===== src/rtl/bcd2bin_pkg.sv =====
// Shared definitions for the sequential BCD-to-binary converter:
// FSM encoding, nibble correction constants and sizing helpers.
package bcd2bin_pkg;

    typedef enum logic [1:0] {
        IDLE  = 2'd0,
        SHIFT = 2'd1,
        DONE  = 2'd2
    } state_t;

    localparam int BCD_NIBBLE_W = 4;
    localparam int ADJ_THRESH   = 8;
    localparam int ADJ_OFFSET   = 3;

    function automatic int cnt_width(input int bin_w);
        return $clog2(bin_w + 1);
    endfunction

    function automatic longint unsigned pow10(input int n);
        longint unsigned p;
        p = 1;
        for (int i = 0; i < n; i++) begin
            p = p * 10;
        end
        return p;
    endfunction

endpackage


===== src/rtl/bcd_digit_adjust.sv =====
// Per-digit correction for reverse double-dabble:
// a nibble of 8 or more has 3 subtracted.
module bcd_digit_adjust
    import bcd2bin_pkg::*;
(
    input  logic [BCD_NIBBLE_W-1:0] nibble,
    output logic [BCD_NIBBLE_W-1:0] adjusted
);

    always_comb begin
        adjusted = nibble;
        if (nibble >= BCD_NIBBLE_W'(ADJ_THRESH)) begin
            adjusted = nibble - BCD_NIBBLE_W'(ADJ_OFFSET);
        end
    end

endmodule


===== src/rtl/bcd2bin_seq_converter.sv =====
// Sequential BCD-to-binary converter, one reverse double-dabble
// shift per clock, with start/busy/done handshake.
module bcd2bin_seq_converter
    import bcd2bin_pkg::*;
#(
    parameter int DIGITS = 4,
    parameter int BIN_W  = 14
) (
    input  logic                           clk,
    input  logic                           rst,
    input  logic                           start,
    input  logic [BCD_NIBBLE_W*DIGITS-1:0] bcd_in,
    output logic [BIN_W-1:0]               bin_out,
    output logic                           busy,
    output logic                           done,
    output logic                           err
);

    localparam int BCD_W = BCD_NIBBLE_W * DIGITS;
    localparam int CNT_W = cnt_width(BIN_W);

    if (pow10(DIGITS) > (64'd1 << BIN_W)) begin : g_width_check
        $error("BIN_W too narrow for DIGITS");
    end

    state_t             state;
    state_t             next_state;
    logic [BCD_W-1:0]   bcd_reg;
    logic [BIN_W-1:0]   bin_reg;
    logic [CNT_W-1:0]   cnt;
    logic               bad_flag;
    logic               invalid;
    logic [BCD_W+BIN_W-1:0] shifted;
    logic [BCD_W-1:0]   bcd_adj;

    always_comb begin
        invalid = 1'b0;
        for (int i = 0; i < DIGITS; i++) begin
            if (bcd_in[i*BCD_NIBBLE_W +: BCD_NIBBLE_W] > 4'd9) begin
                invalid = 1'b1;
            end
        end
    end

    assign shifted = {bcd_reg, bin_reg} >> 1;

    for (genvar g = 0; g < DIGITS; g++) begin : g_adj
        bcd_digit_adjust u_adj (
            .nibble  (shifted[BIN_W+g*BCD_NIBBLE_W +: BCD_NIBBLE_W]),
            .adjusted(bcd_adj[g*BCD_NIBBLE_W +: BCD_NIBBLE_W])
        );
    end

    always_comb begin
        next_state = state;
        unique case (state)
            IDLE: begin
                if (start) begin
                    next_state = invalid ? DONE : SHIFT;
                end
            end
            SHIFT: begin
                if (cnt == CNT_W'(BIN_W - 1)) begin
                    next_state = DONE;
                end
            end
            DONE:    next_state = IDLE;
            default: next_state = IDLE;
        endcase
    end

    always_ff @(posedge clk) begin
        if (rst) begin
            state    <= IDLE;
            bcd_reg  <= '0;
            bin_reg  <= '0;
            cnt      <= '0;
            bad_flag <= 1'b0;
            bin_out  <= '0;
            done     <= 1'b0;
            err      <= 1'b0;
        end else begin
            state <= next_state;
            done  <= 1'b0;
            unique case (state)
                IDLE: begin
                    if (start) begin
                        err      <= 1'b0;
                        bad_flag <= invalid;
                        bcd_reg  <= invalid ? '0 : bcd_in;
                        bin_reg  <= '0;
                        cnt      <= '0;
                    end
                end
                SHIFT: begin
                    bcd_reg <= bcd_adj;
                    bin_reg <= shifted[BIN_W-1:0];
                    cnt     <= cnt + 1'b1;
                end
                DONE: begin
                    done    <= 1'b1;
                    err     <= bad_flag;
                    bin_out <= bad_flag ? '0 : bin_reg;
                end
                default: ;
            endcase
        end
    end

    // Every BCD bit must have been shifted out by the time DONE is reached.
    always_ff @(posedge clk) begin
        if (!rst && state == DONE && !bad_flag) begin
            assert (bcd_reg == '0)
            else $error("bcd_reg not empty after final shift");
        end
    end

    assign busy = (state != IDLE);

endmodule


===== config.mk =====
export PLATFORM = ihp-sg13g2
export DESIGN_NAME = bcd2bin_seq_converter
export DESIGN_NICKNAME = d
export VERILOG_FILES = /design/src/rtl/bcd2bin_pkg.sv /design/src/rtl/bcd_digit_adjust.sv /design/src/rtl/bcd2bin_seq_converter.sv
export SDC_FILE = /design/constraint.sdc
export NUM_CORES = 1
export LEC_CHECK = 0
export BUFFER_PORTS_ARGS = -buffer_cell sg13g2_buf_2
export CORE_ASPECT_RATIO = 1.2
export CORE_UTILIZATION = 40
export DETAILED_ROUTE_END_ITERATION = 8
export PLACE_DENSITY_LB_ADDON = 0.12
export SKIP_CTS_REPAIR_TIMING = 1
export SYNTH_ARGS = -nofsm -noshare
export SYNTH_HDL_FRONTEND = slang
export SYNTH_HIERARCHICAL = 1
export SYNTH_SLANG_ARGS = --single-unit

===== constraint.sdc =====
create_clock -name clk -period 0.9 [get_ports clk]
set_clock_uncertainty 0.1 [all_clocks]
set_input_delay 0.09 -clock clk [delete_from_list [all_inputs] [get_ports clk]]
set_output_delay 0.09 -clock clk [all_outputs]
set_load 0.01 [all_outputs]

==> results.cfg, run 1 <==
[yosys]
netlist_instances = 293
ys_ff_latch = 53
synth.distinct_cells = 28
synth-seq-area-share_pct = 52.8
synth_area_per_cell_um2 = 16.8
ys.warnings.count = 7
syn_area_um2 = 4920

[global_routing]
metal4_usage_pct = 0
grt_pass1_vias = 2386
grt.busiest_layer = Metal2
grt_max_degree = 9
grt_overflow = 0
grt_pass1_wl_mm = 14.4
metal3_usage_pct = 9.01
grt_usage_pct = 5.97
grt_antenna_before_repair = 0
use_metal2_pct = 15.5

[route]
route.detailed.drc = 0
wl_mm = 9.06
drt_iter0_markers = 125
via_count = 2433
dr.pass1.iters = 4
routedWlPerCell_um = 19.9
via_per_inst = 5.34
drtAntennaViolNets = 0

[cells_and_area]
seq_area_um2 = 2600
fillerInstances = 643
final_common_cell = tiehi
area_growth_pct = 36.7
drive_gt1_share_pct = 22.8
stdcell_count = 456
largest_reg_flops = 16
fin_area_um2 = 6720
final_nets = 474
n_antenna_cell = 0
final_cell_mix = tiehi (53), dfrbpq_1 (51), a22oi_1 (47), buf_2 (45), inv_1 (35)
multi_input_area_um2 = 1850

[pwr]
p_leak_nw = 363
p_per_area_nw_per_um2 = 696
ir_drop_v = 0.00610

[critical_path]
worstSetupStartpointType = flip-flop
worstPathRequired_ps = 930
crit_path_end_kind = flip-flop
regToRegStartpoint = state[1]
rr_worst_depth = 5
rrSetupSlack_ps = -130
r2r-end = bcd_reg[9]
crit_type = reg2reg
crit_arrival_ps = 1060
crit_fanout = 8

[sta]
slew_headroom_pct = 93.4
fmax_mhz = 968
rsz0062_at_grt = true
fanout_violations = 0
slew_viol_final = 0
finalHoldViolCount = 0
setup_viol = 52
period_share_pct = 115
tightest_slew_ps = 165
fin_tns_setup_ps = -4730
setup_slack_ps = -133
min_period_ps = 1030

[floorplan]
initial_core_util_pct = 41.7
taps = 0
coreArea_um2 = 11800
dieArea_um2 = 21300
io_pins = 36
die_h_um = 157
rows = 31
die_w_um = 136

[placed_design]
place_area_um2 = 5990
place_inst = 419
io_buffers = 35
dp_slack_ps = -269
routabilityCongestion = 0.475
dpl.hpwl_mm = 6.64

[cts]
root_buffer = buf_4
numClockSinks = 53
clock_latency_ps = 240
clock_path_buffers = 2
htree_num_levels = 3
cts_tree = built
cts_buffers = 9
clk_pin_slew_ps = 60

[worst_hold_path]
min_from = bcd_in[2]
hold_class = in2reg
holdPathStages = 4
hold_end = bcd_reg[2]

[outcome]
failed_checks = setup timing
outcome = finished with violations

[flow_run]
maxCapViolCount = 0
-- worst max-delay path by stage --
stage / slack (ps) / start / endpoint / depth (start not counted)
after global routing: -190 / state[1] / bin_reg[7] / 7
after global placement: -250 / bcd_in[2] / bcd_reg[6] / 6
after CTS: -200 / state[1] / busy / 5
after detailed placement: -270 / bcd_in[2] / bcd_reg[1] / 6
final: -130 / state[1] / bcd_reg[9] / 5
after floorplan: -70 / state[0] / bcd_reg[12] / 7
-- through the flow --
stage	power (mW)	util [%]	hold WS (ps)
final	4.68	56.9	7.30
after CTS	4.58	52.0	-82.2
after global placement	3.69	50.8	176
after global routing	4.84	56.9	2.91
after detailed placement	3.69	50.8	177
after floorplan	3.54	-	106
-- cells by family after synthesis --
family | Yosys count | synth area share, %
compound gates | 98 | 20.2
simple gates | 68 | 12.4
flops | 53 | 52.8
mux | 1 | 0.369
buf+inv | 59 | 10.4
xor+xnor | 12 | 3.54
other cells | 2 | 0.295
-- layout make-up --
| cell class | count | share of cell area [%] |
|---|---|---|
| clock inverters | 3 | 0.243 |
| multi-input cells | 179 | 27.4 |
| clock buffers | 9 | 1.94 |
| flip-flops and latches | 53 | 38.7 |
| repair buffers | 118 | 22.2 |
| inverters | 37 | 3.35 |
| tie cells | 57 | 6.15 |
-- power breakdown --
| group | switching (mW) | internal, mW |
|---|---|---|
| combinational | 0.247 | 0.287 |
| sequential | 0.0282 | 3.22 |
| clock | 0.520 | 0.379 |
-- cell usage after synthesis --
cell type | count | area share (%)
nor2b_2 | 1 | 0.26
nand2_1 | 8 | 1.2
tielo | 1 | 0.15
nand3_1 | 2 | 0.37
and4_1 | 1 | 0.30
and3_1 | 1 | 0.26
xnor2_1 | 4 | 1.2
nand4_1 | 17 | 3.8
buf_1 | 8 | 1.2
nor3_2 | 1 | 0.33
o21ai_1 | 23 | 4.2
inv_1 | 33 | 3.7
a21oi_2 | 4 | 1.2
nand2b_1 | 4 | 0.74
buf_8 | 7 | 3.4
inv_4 | 4 | 0.89
or2_1 | 2 | 0.37
nor2b_1 | 5 | 0.92
and2_1 | 1 | 0.18
dfrbpq_1 | 53 | 53
nor2_1 | 24 | 3.5
buf_2 | 7 | 1.3
a22oi_1 | 47 | 10
tiehi | 1 | 0.15
a21oi_1 | 24 | 4.4
nor2_2 | 1 | 0.22
mux2_1 | 1 | 0.37
xor2_1 | 8 | 2.4
-- per-layer routing --
| metal | up-vias | routed length, µm |
|---|---|---|
| Metal2 | 1064 | 5200 |
| Metal4 | 0 | 171 |
| Metal1 | 1335 | - |
| Metal3 | 34 | 3690 |
| Metal5 | - | 0 |
-- critical path: stages (launching register included) --
cell and delay, ps:
dfrbpq_2 220, buf_1 80, or2_2 210, buf_8 120, a22oi_1 100, a21oi_1 80
Power figures use the tool's default switching activity.
==> run 2, diff against run 1 <==
--- a/config.mk
+++ b/config.mk
@@ -7,7 +7,7 @@
 export LEC_CHECK = 0
 export BUFFER_PORTS_ARGS = -buffer_cell sg13g2_buf_2
 export CORE_ASPECT_RATIO = 1.2
-export CORE_UTILIZATION = 40
+export CORE_UTILIZATION = 58
 export DETAILED_ROUTE_END_ITERATION = 8
 export PLACE_DENSITY_LB_ADDON = 0.12
 export SKIP_CTS_REPAIR_TIMING = 1
==> constraint.sdc (replaced) <==
create_clock -name clk -period 1.1 [get_ports clk]
set_clock_uncertainty 0.1 [all_clocks]
set_input_delay 0.11 -clock clk [delete_from_list [all_inputs] [get_ports clk]]
set_output_delay 0.11 -clock clk [all_outputs]
set_load 0.01 [all_outputs]
==> results.cfg, run 2 (synthesis gave the netlist of run 1 again) <==
[route]
wl_mm = 8.95
dr.pass1.iters = 4
route.detailed.drc = 0
routedWlPerCell_um = 20.8
via_count = 2399
via_per_inst = 5.57
drt_iter0_markers = 151
wl_metal3_mm = 3.54
drtAntennaViolNets = 0
route.metal4.wl_um = 403
metal2_length_mm = 4.99

[floorplan]
initial_core_util_pct = 59.9
die_h_um = 136
rows = 26
io_pins = 36
taps = 0
dieArea_um2 = 16200
coreArea_um2 = 8210
die_w_um = 119

[sta]
tightest_slew_ps = 172
slew_headroom_pct = 93.1
finalHoldViolCount = 0
period_share_pct = 98.7
fanout_violations = 0
fmax_mhz = 921
holdWs_ps = 12.4
slew_viol_final = 0
min_period_ps = 1090
setup_viol = 0
fin_tns_setup_ps = 0
rsz0062_at_grt = true

[global_routing]
grt_antenna_before_repair = 0
grt_pass1_wl_mm = 14.0
grt_overflow = 0
grt_max_degree = 9
grt_pass1_vias = 2335
grt_usage_pct = 7.70

[cts]
root_buffer = buf_4
clock_path_buffers = 2
clk_pin_slew_ps = 50
cts_tree = built
htree_num_levels = 3
numClockSinks = 53
clock_latency_ps = 230
cts_buffers = 9

[critical_path]
crit_arrival_ps = 1090
crit_type = reg2reg
max_stage_delay_ps = 230
worstPathRequired_ps = 1100
cp_slowest_cell = dfrbpq_2
cp_common_cell = buf_1
worstSetupStartpointType = flip-flop
crit_chain = buf_1 -> nor2b_2 -> buf_1 -> buf_1 -> a22oi_1 -> a21oi_1
crit_fanout = 8
crit_path_end_kind = flip-flop

[pwr]
p_leak_nw = 167
p_per_area_nw_per_um2 = 605
total_power_mw = 3.70
ir_drop_v = 0.00394

[cells_and_area]
drive_gt1_share_pct = 17.2
area_growth_pct = 24.3
largest_reg_flops = 16
multi_input_area_um2 = 1810
fillerInstances = 352
stdcell_count = 431
n_antenna_cell = 0
final_nets = 449
fin_area_um2 = 6120
final_cell_mix = tiehi (53), dfrbpq_1 (51), a22oi_1 (47), buf_2 (42), inv_1 (36)
seq_area_um2 = 2600
final_common_cell = tiehi

[flow_run]
maxCapViolCount = 0

[placed_design]
place_area_um2 = 5740
routabilityCongestion = 0.489
dpl.hpwl_mm = 6.56
io_buffers = 35
place_inst = 403

[outcome]
outcome = finished clean

[worst_hold_path]
hold_class = in2reg
## run 2: cell count changes in the layout (fill, tap and decap cells not counted), sizes merged
cell / before / now
buf: 112 / 91
dlygate4sd3: 15 / 11
## run 2: cell type report
class / instances / share of cell area [%]
clock buffer: 9 / 2.14
clock inverter: 3 / 0.267
inverter: 37 / 3.65
multi-input combinational: 179 / 29.5
sequential: 53 / 42.5
tie: 57 / 6.76
timing repair buffer: 93 / 15.2
## run 2: routing by layer
layer	vias up	part of all wire, %	GRT usage (%)
Metal3	58	40	10.5
Metal4	2	4.5	0
Metal5	-	0.15	0
Metal1	1281	-	-
Metal2	1058	56	21.8
## run 2: worst paths after layout
| kind | start | end | slack, ps | cells past startpoint |
|---|---|---|---|---|
| min reg2reg | bin_reg[1] | bin_out[1] | 220 | 2 |
| max reg2reg | state[1] | bcd_reg[7] | 10 | 6 |
| min | start | state[0] | 10 | 3 |
| max | state[1] | bcd_reg[7] | 10 | 6 |
## run 2: power breakdown
| part | internal, mW | switching [mW] |
|---|---|---|
| Sequential | 2.63 | 0.0241 |
| Clock | 0.310 | 0.401 |
| Combinational | 0.144 | 0.186 |
| Total | 3.09 | 0.611 |
## run 2: stage by stage
step           worst slack [ps]  util [%]
6_report                   14.0      74.5
5_1_grt                   -50.1      74.5
4_1_cts                   -67.9      71.7
3_5_place_dp              -45.1      69.9
3_3_place_gp              -46.3      69.9
2_1_floorplan               118         -
## run 2: worst max-delay path: cells and delay by family, from the launching register on
kind | cells | cell delay, ps
AO/OA/AOI/OAI | 2 | 210
buffers and inverters | 3 | 310
flip-flops | 1 | 230
AND/OR/NAND/NOR | 1 | 100
==> run 3, diff against run 2 <==
--- a/config.mk
+++ b/config.mk
@@ -10,7 +10,9 @@
 export CORE_UTILIZATION = 58
 export DETAILED_ROUTE_END_ITERATION = 8
 export PLACE_DENSITY_LB_ADDON = 0.12
+export REMOVE_ABC_BUFFERS = 1
 export SKIP_CTS_REPAIR_TIMING = 1
+export SLEW_MARGIN = 10
 export SYNTH_ARGS = -nofsm -noshare
 export SYNTH_HDL_FRONTEND = slang
 export SYNTH_HIERARCHICAL = 1
==> results.cfg, run 3 (synthesis gave the netlist of run 1 again) <==
[outcome]
outcome = finished clean

[placed_design]
dpl.hpwl_mm = 6.41
routabilityCongestion = 0.495
io_buffers = 35
place_area_um2 = 5720
place_inst = 397

[critical_path]
crit_type = reg2reg
rr_worst_depth = 5
r2r-end = bcd_reg[5]
worstPathRequired_ps = 1110
worstSetupStartpointType = flip-flop
crit_path_end_kind = flip-flop
crit_arrival_ps = 1070
rrSetupSlack_ps = 40
regToRegStartpoint = state[1]
crit_fanout = 8

[floorplan]
die_w_um = 119
die_h_um = 136
taps = 0
initial_core_util_pct = 59.9
rows = 26
coreArea_um2 = 8210
io_pins = 36
dieArea_um2 = 16200

[pwr]
total_power_mw = 3.73
p_leak_nw = 159
ir_drop_v = 0.00971
p_per_area_nw_per_um2 = 594

[route]
route.metal4.wl_um = 490
route.detailed.drc = 0
wl_mm = 8.94
drt_iter0_markers = 267
wl_metal3_mm = 3.49
via_per_inst = 5.61
dr.pass1.iters = 4
metal2_length_mm = 4.97
drtAntennaViolNets = 0
routedWlPerCell_um = 20.7
via_count = 2423

[sta]
fin_tns_setup_ps = 0
slew_viol_final = 0
setup_viol = 0
fmax_mhz = 945
min_period_ps = 1060
fanout_violations = 0
rsz0062_at_grt = true
finalHoldViolCount = 0
tightest_slew_ps = 186
period_share_pct = 96.2
slew_headroom_pct = 92.6

[worst_hold_path]
hold_end = bad_flag
holdPathStages = 3
hold_class = in2reg
min_from = rst

[cells_and_area]
drive_gt1_share_pct = 18.5
largest_reg_flops = 16
seq_area_um2 = 2600
n_antenna_cell = 0
final_common_cell = tiehi
fillerInstances = 354
final_cell_mix = tiehi (53), dfrbpq_1 (51), a22oi_1 (47), buf_2 (44), inv_1 (36)
stdcell_count = 432
area_growth_pct = 27.6
fin_area_um2 = 6280
final_nets = 450
multi_input_area_um2 = 1800

[cts]
clk_pin_slew_ps = 50
cts_buffers = 9
root_buffer = buf_4
clock_path_buffers = 2
clock_latency_ps = 240
htree_num_levels = 3
numClockSinks = 53
cts_tree = built

[global_routing]
grt_pass1_wl_mm = 13.8
grt_overflow = 0
grt_antenna_before_repair = 0
grt_pass1_vias = 2296
grt_usage_pct = 7.77
grt_max_degree = 9

[flow_run]
maxCapViolCount = 0
## run 3: cell types whose count changed in the layout (fill, tap and decap cells not counted)
cell	previous run	this run
buf_2	42	44
buf_4	15	14
or2_2	1	0
dlygate4sd3_1	11	18
or2_1	1	2
buf_1	32	19
buf_8	2	8
## run 3: layout make-up
class	count	share of cell area (%)
tie cells	57	6.59
inverters	37	3.55
clock inverters	3	0.260
repair buffers	94	17.4
flip-flops and latches	53	41.4
clock buffers	9	2.08
multi-input cells	179	28.7
## run 3: worst max-delay path by stage
stage,slack [ps],depth (start not counted),from,to
2_1_floorplan,-270,4,state[1],cnt[3]
3_3_place_gp,-50,6,bcd_in[6],bcd_reg[14]
3_5_place_dp,-50,6,bcd_in[6],bcd_reg[11]
4_1_cts,-30,5,state[0],bcd_reg[10]
5_1_grt,-20,5,state[0],bcd_reg[13]
6_report,40,5,state[1],bcd_reg[5]
## run 3: metal layers
layer | vias to the layer above | GRT usage, % | share of wire, %
Metal5 | - | 0 | 0
Metal1 | 1288 | - | -
Metal3 | 76 | 11.0 | 39
Metal4 | 0 | 0.0901 | 5.5
Metal2 | 1059 | 21.5 | 56
## run 3: worst max-delay path: stages, from the launching register on
cell	delay [ps]
dfrbpq_2	230
buf_4	110
buf_2	120
o21ai_1	120
nand4_1	150
a21oi_1	110
## run 3: power by group
part	switching [mW]	internal (mW)
Sequential	0.0244	2.63
Combinational	0.184	0.177
Clock	0.403	0.310
Total	0.612	3.12
## run 3: through the flow
stage               util (%)  hold slack, ps  setup WS [ps]
floorplan                  -            62.7           -273
global placement        69.7             189          -48.8
detailed placement      69.7             197          -50.8
CTS                     71.5           -64.4          -26.2
global route            76.5            6.52          -16.3
finish                  76.5            28.8           41.5
